--- src/rtl/uart_tx_engine.sv ---
// UART transmitter: frames one DBIT-wide word per request (start, data LSB first,
// optional parity, stop) with bit timing driven by a 16x oversampling tick.
module uart_tx_engine #(
    parameter int unsigned DBIT    = 8,
    parameter int unsigned SB_TICK = 16,
    parameter int unsigned PARITY  = 0
) (
    input  logic            clk,
    input  logic            reset_n,
    input  logic            s_tick,
    input  logic            tx_start,
    input  logic [DBIT-1:0] tx_din,
    output logic            tx,
    output logic            tx_busy,
    output logic            tx_done_tick
);

    localparam int unsigned TW = 5;
    localparam int unsigned BW = (DBIT > 1) ? $clog2(DBIT) : 1;

    typedef enum logic [2:0] {
        S_IDLE   = 3'd0,
        S_START  = 3'd1,
        S_DATA   = 3'd2,
        S_PARITY = 3'd3,
        S_STOP   = 3'd4
    } state_t;

    state_t          r_state;
    logic [TW-1:0]   r_tick;
    logic [BW-1:0]   r_bit;
    logic [DBIT-1:0] r_shift;
    logic            r_par;
    logic            r_tx;
    logic            r_busy;
    logic            r_done;

    state_t          w_state_nxt;
    logic [TW-1:0]   w_tick_nxt;
    logic [BW-1:0]   w_bit_nxt;
    logic [DBIT-1:0] w_shift_nxt;
    logic            w_par_nxt;
    logic            w_tx_nxt;
    logic            w_done_nxt;

    // State and datapath registers; outputs are registered from next-state values
    always_ff @(posedge clk or negedge reset_n) begin
        if (!reset_n) begin
            r_state <= S_IDLE;
            r_tick  <= '0;
            r_bit   <= '0;
            r_shift <= '0;
            r_par   <= 1'b0;
            r_tx    <= 1'b1;
            r_busy  <= 1'b0;
            r_done  <= 1'b0;
        end else begin
            r_state <= w_state_nxt;
            r_tick  <= w_tick_nxt;
            r_bit   <= w_bit_nxt;
            r_shift <= w_shift_nxt;
            r_par   <= w_par_nxt;
            r_tx    <= w_tx_nxt;
            r_busy  <= (w_state_nxt != S_IDLE);
            r_done  <= w_done_nxt;
        end
    end

    // Next-state logic; every state clears the tick counter on exit
    always_comb begin
        w_state_nxt = r_state;
        w_tick_nxt  = r_tick;
        w_bit_nxt   = r_bit;
        w_shift_nxt = r_shift;
        w_par_nxt   = r_par;
        w_done_nxt  = 1'b0;
        case (r_state)
            S_IDLE: begin
                if (tx_start) begin
                    w_shift_nxt = tx_din;
                    w_par_nxt   = ^tx_din;
                    w_tick_nxt  = '0;
                    w_state_nxt = S_START;
                end
            end
            S_START: begin
                if (s_tick) begin
                    if (r_tick == TW'(15)) begin
                        w_tick_nxt  = '0;
                        w_bit_nxt   = '0;
                        w_state_nxt = S_DATA;
                    end else begin
                        w_tick_nxt = r_tick + TW'(1);
                    end
                end
            end
            S_DATA: begin
                if (s_tick) begin
                    if (r_tick == TW'(15)) begin
                        w_tick_nxt  = '0;
                        w_shift_nxt = r_shift >> 1;
                        if (r_bit == BW'(DBIT - 1)) begin
                            w_state_nxt = (PARITY != 0) ? S_PARITY : S_STOP;
                        end else begin
                            w_bit_nxt = r_bit + BW'(1);
                        end
                    end else begin
                        w_tick_nxt = r_tick + TW'(1);
                    end
                end
            end
            S_PARITY: begin
                if (s_tick) begin
                    if (r_tick == TW'(15)) begin
                        w_tick_nxt  = '0;
                        w_state_nxt = S_STOP;
                    end else begin
                        w_tick_nxt = r_tick + TW'(1);
                    end
                end
            end
            S_STOP: begin
                if (s_tick) begin
                    if (r_tick == TW'(SB_TICK - 1)) begin
                        w_tick_nxt  = '0;
                        w_done_nxt  = 1'b1;
                        w_state_nxt = S_IDLE;
                    end else begin
                        w_tick_nxt = r_tick + TW'(1);
                    end
                end
            end
            default: begin
                w_tick_nxt  = '0;
                w_state_nxt = S_IDLE;
            end
        endcase
    end

    // Line level for the state being entered
    always_comb begin
        w_tx_nxt = 1'b1;
        case (w_state_nxt)
            S_START:  w_tx_nxt = 1'b0;
            S_DATA:   w_tx_nxt = w_shift_nxt[0];
            S_PARITY: w_tx_nxt = w_par_nxt ^ 1'(PARITY == 2);
            default:  w_tx_nxt = 1'b1;
        endcase
    end

    assign tx           = r_tx;
    assign tx_busy      = r_busy;
    assign tx_done_tick = r_done;

endmodule
--- config.mk ---
export PLATFORM = asap7
export DESIGN_NAME = uart_tx_engine
export DESIGN_NICKNAME = d
export VERILOG_FILES = /design/src/rtl/uart_tx_engine.sv
export SDC_FILE = /design/constraint.sdc
export NUM_CORES = 1
export LEC_CHECK = 0
export ABC_AREA = 1
export BUFFER_PORTS_ARGS = -buffer_cell BUFx4_ASAP7_75t_R
export CELL_PAD_IN_SITES_DETAIL_PLACEMENT = 0
export CELL_PAD_IN_SITES_GLOBAL_PLACEMENT = 1
export CORE_UTILIZATION = 50
export CORNER = TC
export CTS_CLUSTER_DIAMETER = 40
export CTS_CLUSTER_SIZE = 8
export DETAILED_ROUTE_END_ITERATION = 16
export PLACE_DENSITY = 0.93
export SYNTH_ARGS = -nofsm -noshare
export SYNTH_HDL_FRONTEND = slang
export SYNTH_SLANG_ARGS = --single-unit
--- constraint.sdc ---
# times in ps, capacitances in fF
create_clock -name clk -period 715 [get_ports clk]
set_input_delay 143 -clock clk [delete_from_list [all_inputs] [get_ports clk]]
set_output_delay 143 -clock clk [all_outputs]
set_load 1 [all_outputs]
==> impl_metrics.json, run 1 <==
{
  "skew_ps": 5.219,
  "p_per_area_nw_per_um2": 6590,
  "gr-usage-all-layers_pct": 6.258,
  "hold_depth": 3,
  "drt_iter0_markers": 14,
  "min_from": "r_shift[0]",
  "final-setup-viol-count": 0,
  "path_clk_slew_ps": 41,
  "cts.path.max_buffers": 2,
  "routed_wl_um": 356,
  "synth-seq-area-share_pct": 38.61,
  "yosysWarnings": 1,
  "vias": 1482,
  "die-width_um": 8.720,
  "path_class": "reg2reg",
  "cap_viol_max_count": 0,
  "status": "completed",
  "fin_area_um2": 26.48,
  "ctsHtreeMaxLevel": 1,
  "syn_inst": 171,
  "cp_max_fo": 12,
  "worstPathArrival_ps": 334,
  "cp.required_ps": 748,
  "diodes": 0,
  "syn_area_um2": 22.58,
  "synthTopCellsByArea": "DFFASRHQNx1, AND2x2, NOR2x1, INVx1, XOR2x2",
  "syn2layout_area_growth_pct": 17.24,
  "postRouteAntennaNets": 0,
  "avgSynthCellArea_um2": 0.1321,
  "hold-path-endpoint": "r_shift[0]",
  "slowest_delay_ps": 95,
  "synth_top_area_share_pct": 38.61,
  "worstMarginPinSlew_ps": 92.25,
  "clockRootBuffer": "BUFx2",
  "hp-class": "reg2reg",
  "wl_per_cell_um": 1.391,
  "drive_gt1_share_pct": 31.25,
  "ys_ff_latch": 23,
  "rsz0062_at_grt": "no",
  "die_height_um": 8.720,
  "gr-total-overflow": 0,
  "routabilityCongestion": 0.5111,
  "vdd_ir_drop_max_mv": 1.336,
  "cts_tree": "done",
  "reg2regPathDepth": 6,
  "synth_top_area_cell": "DFFASRHQNx1",
  "dieArea_um2": 76.04,
  "slew_headroom_pct": 71.17,
  "synth.distinct_cells": 30,
  "wl_m4_um": 32,
  "core_um2": 43.04,
  "worstReg2RegEnd": "r_tick[1]",
  "cp_cell_sequence": "INVx3, AND3x2, INVx1, AND3x1, OR4x1, OAI21x1",
  "nets": 221,
  "cp-start-kind": "flip-flop",
  "first_pass_iters": 2,
  "period_minus_slack_ps": 301.2,
  "dpl-instance-area_um2": 26.05,
  "grt_pass1_wl_um": 617,
  "cts_buffers": 3,
  "fin_crit_sh_pct": 42.13,
  "numClockSinks": 23,
  "holdBufCountCts": 0,
  "m2Wirelength_um": 143,
  "dp_hpwl_um": 288.4,
  "hold_violations": 0,
  "crit_path_end_kind": "flip-flop",
  "start_util_pct": 52.47,
  "portBuffers": 14,
  "grt_pass1_vias": 1438,
  "clock_latency_ps": 50,
  "num_rows": 24,
  "power.leakage_nw": 19.59,
  "drc": 0,
  "clock.fmax_mhz": 3320,
  "finalSetupTns_ps": 0,
  "drv_slew": 0,
  "cpMaxStageDelayCell": "DFFASRHQNx1",
  "postCtsSetupBuffers": 0,
  "io_pins": 15,
  "r2r_start": "r_state[1]",
  "viasPerCell": 5.789,
  "post_cts_resized": 0,
  "grt_max_degree": 24,
  "reg2reg_slack_ps": 414,
  "m3_wirelength_um": 166
}
-- layer usage --
metal	up-vias	part of all wire (%)	global-route usage (%)
M2	819	40	14.71
M3	61	47	11.98
M5	0	3.9	2.357
M7	-	0	0
M4	15	9.0	1.501
M6	0	0	0
M1	587	-	-
-- cells by family after synthesis --
| logic type | share of synthesized area, % |
|---|---|
| other | 0.1937 |
| XOR/XNOR | 7.811 |
| flip-flops | 38.61 |
| buffers and inverters | 7.811 |
| AND/OR/NAND/NOR | 32.47 |
| AO/OA/AOI/OAI | 13.11 |
-- Yosys cell counts (all sizes together) --
cell / number
NAND3: 2
OAI21: 9
OR4: 2
OA21: 5
OR2: 3
TIEHI: 1
NOR3: 1
INV: 31
XOR2: 7
NAND2: 14
AO22: 1
OR3: 8
AND2: 15
AND3: 11
BUF: 3
NOR2: 16
XNOR2: 4
AND4: 2
AOI21: 4
DFFASRHQN: 23
AO21: 9
-- worst max-delay path: cells and delay by family, from the launching register on --
family	cells	cell delay [ps]
and+or+nand+nor	3	128
AOI/OAI and AO/OA	1	10
DFF	1	95
buffers and inverters	2	51
-- where the power goes --
group          switching [W]  internal [W]
combinational      0.0000433     0.0000442
clock              0.0000117     0.0000102
sequential         0.0000125     0.0000526
-- per-stage QoR --
step / power, W / hold slack [ps] / setup WS (ps) / instances / util (%)
2_1_floorplan: 0.0001428 / 63.30 / 422.0 / 193 / -
3_3_place_gp: 0.0001521 / 64.39 / 375.5 / 252 / 60.54
3_5_place_dp: 0.0001539 / 66.36 / 370.7 / 252 / 60.54
4_1_cts: 0.0001752 / 64.04 / 415.4 / 256 / 61.52
5_1_grt: 0.0001811 / 66.51 / 403.9 / 256 / 61.52
6_report: 0.0001745 / 64.12 / 413.8 / 256 / 61.52
-- sequential cells by signal, summed over array words and instances (netlist names) --
name and cells:
r_bit 3, r_shift 8, r_tick 5, tx_busy 1, tx_done_tick 1, r_state 3
tx 1, r_par 1
-- worst max path at each step --
| stage | from | endpoint | slack (ps) | cells after the start |
|---|---|---|---|---|
| final | r_state[1] | r_tick[1] | 414 | 6 |
| after CTS | r_state[1] | r_tick[1] | 415 | 6 |
| after global routing | r_state[1] | r_tick[1] | 404 | 6 |
| after global placement | tx_start | r_shift[4] | 376 | 7 |
| after floorplan | tx_start | tx | 422 | 7 |
| after detailed placement | tx_start | r_shift[4] | 371 | 7 |
-- placed cells by master, fill, tap and decap left out, types with 3 or more instances in the layout --
cell / count
NAND2x1: 10
OR3x1: 8
TIEHIx1: 23
BUFx2: 3
AO21x1: 8
AND2x2: 15
XOR2x2: 7
AND3x1: 10
NAND2x2: 4
INVx1: 27
BUFx4: 14
DFFASRHQNx1: 23
OA21x2: 5
XNOR2x2: 4
AOI21x1: 4
OAI21x1: 9
NOR2x1: 14
-- layout make-up --
type,count,area [µm²]
fillers,242,16.56
repair buffers,14,1.429
inverters,31,1.443
clock buffers,4,0.4228
multi-input cells,113,12.06
flip-flops and latches,23,8.719
well taps,48,1.400
tie cells,23,1.006
Note: power is estimated with default switching activity, not from simulation.
==> run 2: changes to the inputs <==
--- a/config.mk
+++ b/config.mk
@@ -9,12 +9,12 @@
 export BUFFER_PORTS_ARGS = -buffer_cell BUFx4_ASAP7_75t_R
 export CELL_PAD_IN_SITES_DETAIL_PLACEMENT = 0
 export CELL_PAD_IN_SITES_GLOBAL_PLACEMENT = 1
-export CORE_UTILIZATION = 50
+export CORE_UTILIZATION = 47
 export CORNER = TC
 export CTS_CLUSTER_DIAMETER = 40
 export CTS_CLUSTER_SIZE = 8
 export DETAILED_ROUTE_END_ITERATION = 16
-export PLACE_DENSITY = 0.93
+export PLACE_DENSITY = 0.89
 export SYNTH_ARGS = -nofsm -noshare
 export SYNTH_HDL_FRONTEND = slang
 export SYNTH_SLANG_ARGS = --single-unit
==> constraint.sdc (replaced) <==
# times in ps, capacitances in fF
create_clock -name clk -period 310 [get_ports clk]
set_input_delay 62 -clock clk [delete_from_list [all_inputs] [get_ports clk]]
set_output_delay 62 -clock clk [all_outputs]
set_load 1 [all_outputs]
==> run 2 against run 1 <==
First-iteration DRC count is 50% higher. Via count grew 0.81%. Clock skew down 0.081 ps. Sequential power rose by 130%. Combinational power increased by 140%. Cell count is 2.3% higher. Utilization down 3.4 points. Maximum frequency up 8.1%.
==> impl_metrics.json, run 2 (same netlist as run 1, synthesis figures left out) <==
{
  "pwr-share-comb_pct": 51.9,
  "p_per_area_nw_per_um2": 15310,
  "period_minus_slack_ps": 278.6,
  "cp-start-kind": "flip-flop",
  "fin_crit_sh_pct": 89.89,
  "p_sw_share_pct": 38.66,
  "largest_reg_flops": 8,
  "portBuffers": 14,
  "dp_hpwl_um": 304.4,
  "clock.fmax_mhz": 3589,
  "post_cts_resized": 0,
  "grt_pass1_wl_um": 628,
  "skew_ps": 5.137,
  "register_area_um2": 8.719,
  "vdd_ir_drop_max_mv": 3.196,
  "layout_commonest_cell": "INVx1",
  "layout.filler_cells": 261,
  "viasPerCell": 5.702,
  "dieArea_um2": 79.76,
  "reg2regPathDepth": 6,
  "dpl-instance-area_um2": 26.46,
  "rsz0062_at_grt": "no",
  "ctsHtreeMaxLevel": 1,
  "cts_buffers": 3,
  "core_um2": 46.29,
  "fin_total_pwr_w": 0.0004116,
  "die_height_um": 8.931,
  "grt_pass1_vias": 1474,
  "diodes": 0,
  "grt_util_m2_pct": 13.44,
  "layout_common_cells": "INVx1, DFFASRHQNx1, TIEHIx1, AND2x2",
  "multi_input_area_um2": 12.06,
  "clockRootBuffer": "BUFx2",
  "drc": 0,
  "routed_wl_um": 369,
  "p_int_w": 0.0002525,
  "pwr-share-clk_pct": 12.4,
  "top_register": "r_shift",
  "clock_latency_ps": 49,
  "power.leakage_nw": 20.20,
  "drv_slew": 0,
  "path_clk_slew_ps": 41,
  "cp_max_fo": 11,
  "worstMarginPinSlew_ps": 93.21,
  "first_pass_iters": 2,
  "start_util_pct": 48.79,
  "top_regs": "r_shift x8, r_tick x5",
  "gr-usage-all-layers_pct": 6.233,
  "whs_ps": 13.63,
  "slew_headroom_pct": 70.87,
  "grt_util_m3_pct": 13.19,
  "cap_viol_max_count": 0,
  "holdBufCountCts": 0,
  "use_m4_pct": 1.522,
  "cts_tree": "done",
  "cp.required_ps": 341,
  "io_pins": 15,
  "crit_path_end_kind": "flip-flop",
  "syn2layout_area_growth_pct": 19.05,
  "hp-class": "in2async",
  "nets": 225,
  "cts.path.max_buffers": 2,
  "vias": 1494,
  "drt_iter0_markers": 21,
  "num_rows": 25,
  "numClockSinks": 23,
  "reg2reg_slack_ps": 31,
  "die-width_um": 8.931,
  "drive_gt1_share_pct": 32.55,
  "crit_start": "r_tick[1]",
  "postCtsSetupBuffers": 0,
  "top_usage_layer": "M2",
  "r2r_start": "r_tick[1]",
  "finalSetupTns_ps": 0,
  "worstReg2RegEnd": "tx",
  "status": "completed",
  "path_class": "reg2reg",
  "seq_power_share_pct": 35.7,
  "p_sw_w": 0.0001591,
  "grt_max_degree": 24,
  "final-setup-viol-count": 0,
  "fin_area_um2": 26.89,
  "gr-total-overflow": 0,
  "routabilityCongestion": 0.5122,
  "worstPathArrival_ps": 309,
  "hold_violations": 0,
  "wl_per_cell_um": 1.408,
  "postRouteAntennaNets": 0
}
run 2: changes by cell type in the layout (fill, tap and decap cells not counted):
cell   previous run  this run
BUFx3             0         4
run 2: layout make-up:
class	instances	share of cell area, %
multi-input combinational	113	44.85
sequential	23	32.43
timing repair buffer	18	6.616
inverter	31	5.369
clock buffer	4	1.573
tie	23	3.742
tap	50	5.423
run 2: worst max path at each step:
stage	to	slack [ps]	cells after the start
finish	tx	31	6
global route	tx	24	6
CTS	tx	32	6
detailed placement	tx	36	6
global placement	tx	41	6
floorplan	r_tick[1]	53	6
run 2: power groups by stage:
stage,registers [W],clock network [W],logic (W)
4_1_cts,0.000147,0.0000516,0.000214
2_1_floorplan,0.000151,0,0.000179
3_3_place_gp,0.000149,0,0.000211
6_report,0.000147,0.0000510,0.000214
5_1_grt,0.000149,0.0000538,0.000225
3_5_place_dp,0.000150,0,0.000213
run 2: stage by stage:
step,util [%],worst slack [ps],instances
after global placement,57.17,40.71,258
after floorplan,-,52.67,193
final,58.08,31.35,262
after global routing,58.08,24.14,262
after detailed placement,57.17,35.78,258
after CTS,58.08,32.47,262
run 2: critical path, stage by stage (launching register included):
cell	delay [ps]
DFFASRHQNx1	89
NOR2x2	26
AND4x1	71
AOI21x1	25
NAND2x2	19
NAND2x1	12
NAND3x1	17
run 2: routing by layer:
metal / wire length (µm) / vias up
M6: 0 / 0
M7: 0 / -
M2: 137 / 817
M5: 16 / 0
M4: 24 / 15
M3: 190 / 68
M1: - / 594
==> run 3: changes to the inputs <==
==> config.mk (replaced) <==
export PLATFORM = asap7
export DESIGN_NAME = uart_tx_engine
export DESIGN_NICKNAME = d
export VERILOG_FILES = /design/src/rtl/uart_tx_engine.sv
export SDC_FILE = /design/constraint.sdc
export NUM_CORES = 1
export LEC_CHECK = 0
export BUFFER_PORTS_ARGS = -buffer_cell BUFx4_ASAP7_75t_R
export CELL_PAD_IN_SITES_DETAIL_PLACEMENT = 0
export CELL_PAD_IN_SITES_GLOBAL_PLACEMENT = 1
export CORE_UTILIZATION = 48
export CORNER = TC
export CTS_CLUSTER_DIAMETER = 40
export CTS_CLUSTER_SIZE = 8
export DETAILED_ROUTE_END_ITERATION = 16
export PLACE_DENSITY = 0.9
export SYNTH_ARGS = -nofsm -noshare
export SYNTH_HDL_FRONTEND = slang
export SYNTH_SLANG_ARGS = --single-unit
==> run 3 against run 2 <==
Sequential power grew 14%. Die area decreased by 12%. Combinational power fell by 29%. First-iteration DRC count up 90%. Largest cell class unchanged. Highest routed layer unchanged. Area after synthesis decreased by 14%. Count of clock-buffer cells in the layout unchanged. Via count fell by 14%. Non-clock buffer count down 1.
==> impl_metrics.json, run 3 <==
{
  "vias": 1281,
  "core_um2": 39.23,
  "wl_per_cell_um": 1.509,
  "path_class": "reg2reg",
  "fin_total_pwr_w": 0.0003595,
  "layout.filler_cells": 201,
  "worstPathArrival_ps": 307,
  "period_minus_slack_ps": 277.0,
  "synth.distinct_cells": 26,
  "grt_pass1_wl_um": 554,
  "numClockSinks": 23,
  "reg2regPathDepth": 5,
  "worstReg2RegEnd": "r_shift[2]",
  "die-width_um": 8.367,
  "portBuffers": 14,
  "clockRootBuffer": "BUFx2",
  "synth_top_area_share_pct": 44.79,
  "die_height_um": 8.367,
  "routed_wl_um": 320,
  "synthTopCellsByArea": "DFFASRHQNx1, XNOR2x2, NAND2x1, OR3x1, AOI21x1",
  "yosysWarnings": 1,
  "start_util_pct": 49.61,
  "crit_path_end_kind": "flip-flop",
  "finalSetupTns_ps": 0,
  "cp-start-kind": "flip-flop",
  "hp-class": "in2async",
  "routabilityCongestion": 0.4796,
  "diodes": 0,
  "nets": 179,
  "largest_reg_flops": 8,
  "clock_latency_ps": 49,
  "num_rows": 23,
  "skew_ps": 4.005,
  "p_per_area_nw_per_um2": 15450,
  "reg2reg_slack_ps": 33,
  "dieArea_um2": 70.01,
  "top_register": "r_shift",
  "ys_ff_latch": 23,
  "async_reset_ff_share_pct": 100.0,
  "status": "completed",
  "synth-seq-area-share_pct": 44.79,
  "layout_common_cells": "DFFASRHQNx1, TIEHIx1, INVx1, NAND2x1, BUFx4",
  "top_regs": "r_shift x8, r_tick x5",
  "cp.required_ps": 340,
  "grt_pass1_vias": 1247,
  "holdBufCountCts": 0,
  "grt_max_degree": 24,
  "first_pass_iters": 3,
  "cts_buffers": 3,
  "drive_gt1_share_pct": 27.11,
  "synthTopCellsByCount": "DFFASRHQNx1, INVx1, NAND2x1",
  "cp_max_fo": 9,
  "vdd_ir_drop_max_mv": 3.859,
  "rsz0062_at_grt": "no",
  "hold_violations": 0,
  "slew_headroom_pct": 76.43,
  "drt_iter0_markers": 40,
  "r2r_start": "r_tick[0]",
  "avgSynthCellArea_um2": 0.1533,
  "final-setup-viol-count": 0,
  "postRouteAntennaNets": 0,
  "path_clk_slew_ps": 37,
  "postCtsSetupBuffers": 0,
  "gr-total-overflow": 0,
  "synth_flop_cell": "DFFASRHQNx1",
  "synth_top_area_cell": "DFFASRHQNx1",
  "cts.path.max_buffers": 2,
  "dp_hpwl_um": 258.2,
  "fin_crit_sh_pct": 89.37,
  "cts_tree": "done",
  "synth_most_common_cell": "DFFASRHQNx1",
  "syn_inst": 127,
  "viasPerCell": 6.042,
  "drc": 0,
  "register_area_um2": 8.719,
  "cap_viol_max_count": 0,
  "power.leakage_nw": 15.98,
  "syn2layout_area_growth_pct": 19.55,
  "post_cts_resized": 0,
  "ctsHtreeMaxLevel": 1,
  "drv_slew": 0,
  "multi_input_area_um2": 9.608,
  "syn_area_um2": 19.46,
  "io_pins": 15,
  "worstMarginPinSlew_ps": 75.43,
  "gr-usage-all-layers_pct": 6.245,
  "clock.fmax_mhz": 3610
}
[run 3: cells by family (layout without fill, tap and decap cells)]
family                    Yosys count  count (layout)  share of synthesized area (%)
and+or+nand+nor                    37              37                          17.45
other                               1              23                         0.2247
buffers and inverters              18              35                          5.618
AOI/OAI and AO/OA                  37              37                          22.85
xor gates and xnor gates           11              11                          9.064
DFF                                23              23                          44.79
[run 3: per-layer routing]
metal	vias to the layer above	routed length, µm	share of wire (%)	track usage, %
M7	-	0	0	0
M6	0	0	0	0
M5	0	14	4.4	2.541
M4	15	26	8.1	1.694
M3	54	162	51	12.42
M2	716	116	36	14.03
M1	496	-	-	-
[run 3: layout make-up]
cell class,count,share of cell area (%)
clock buffers,4,1.253
tie cells,23,4.323
multi-input cells,85,41.29
well taps,46,5.764
flip-flops and latches,23,37.47
inverters,14,2.632
repair buffers,17,7.268
[run 3: through the flow]
stage	util [%]	setup WS (ps)	hold slack [ps]	instance area [µm²]	cells
2_1_floorplan	-	43.35	35.33	20.43	149
3_3_place_gp	58.57	37.34	55.50	22.98	208
3_5_place_dp	58.57	33.34	57.44	22.98	208
4_1_cts	59.31	33.87	14.19	23.27	212
5_1_grt	59.31	22.61	12.51	23.27	212
6_report	59.31	32.96	14.66	23.27	212
[run 3: critical path, cell delays in order, from the launching register on]
cell	delay [ps]
DFFASRHQNx1	85
OR4x2	63
NOR2x2	28
NAND2x1	27
OA211x2	41
AOI21x1	13
[run 3: worst max path at each step]
stage	endpoint	slack [ps]	cells past startpoint	start
2_1_floorplan	tx	43	5	r_tick[0]
3_3_place_gp	tx	37	5	r_tick[0]
3_5_place_dp	tx	33	5	r_tick[0]
4_1_cts	r_shift[2]	34	5	r_tick[0]
5_1_grt	r_shift[5]	23	5	r_tick[2]
6_report	r_shift[2]	33	5	r_tick[0]
[run 3: power breakdown]
| part | switching, W | internal (W) | total [W] | leakage, nW |
|---|---|---|---|---|
| clock | 0.0000256 | 0.0000132 | 0.0000388 | 0.273 |
| sequential | 0.0000340 | 0.000133 | 0.000167 | 4.03 |
| combinational | 0.0000762 | 0.0000770 | 0.000153 | 11.7 |
| total | 0.000136 | 0.000224 | 0.000360 | 16.0 |
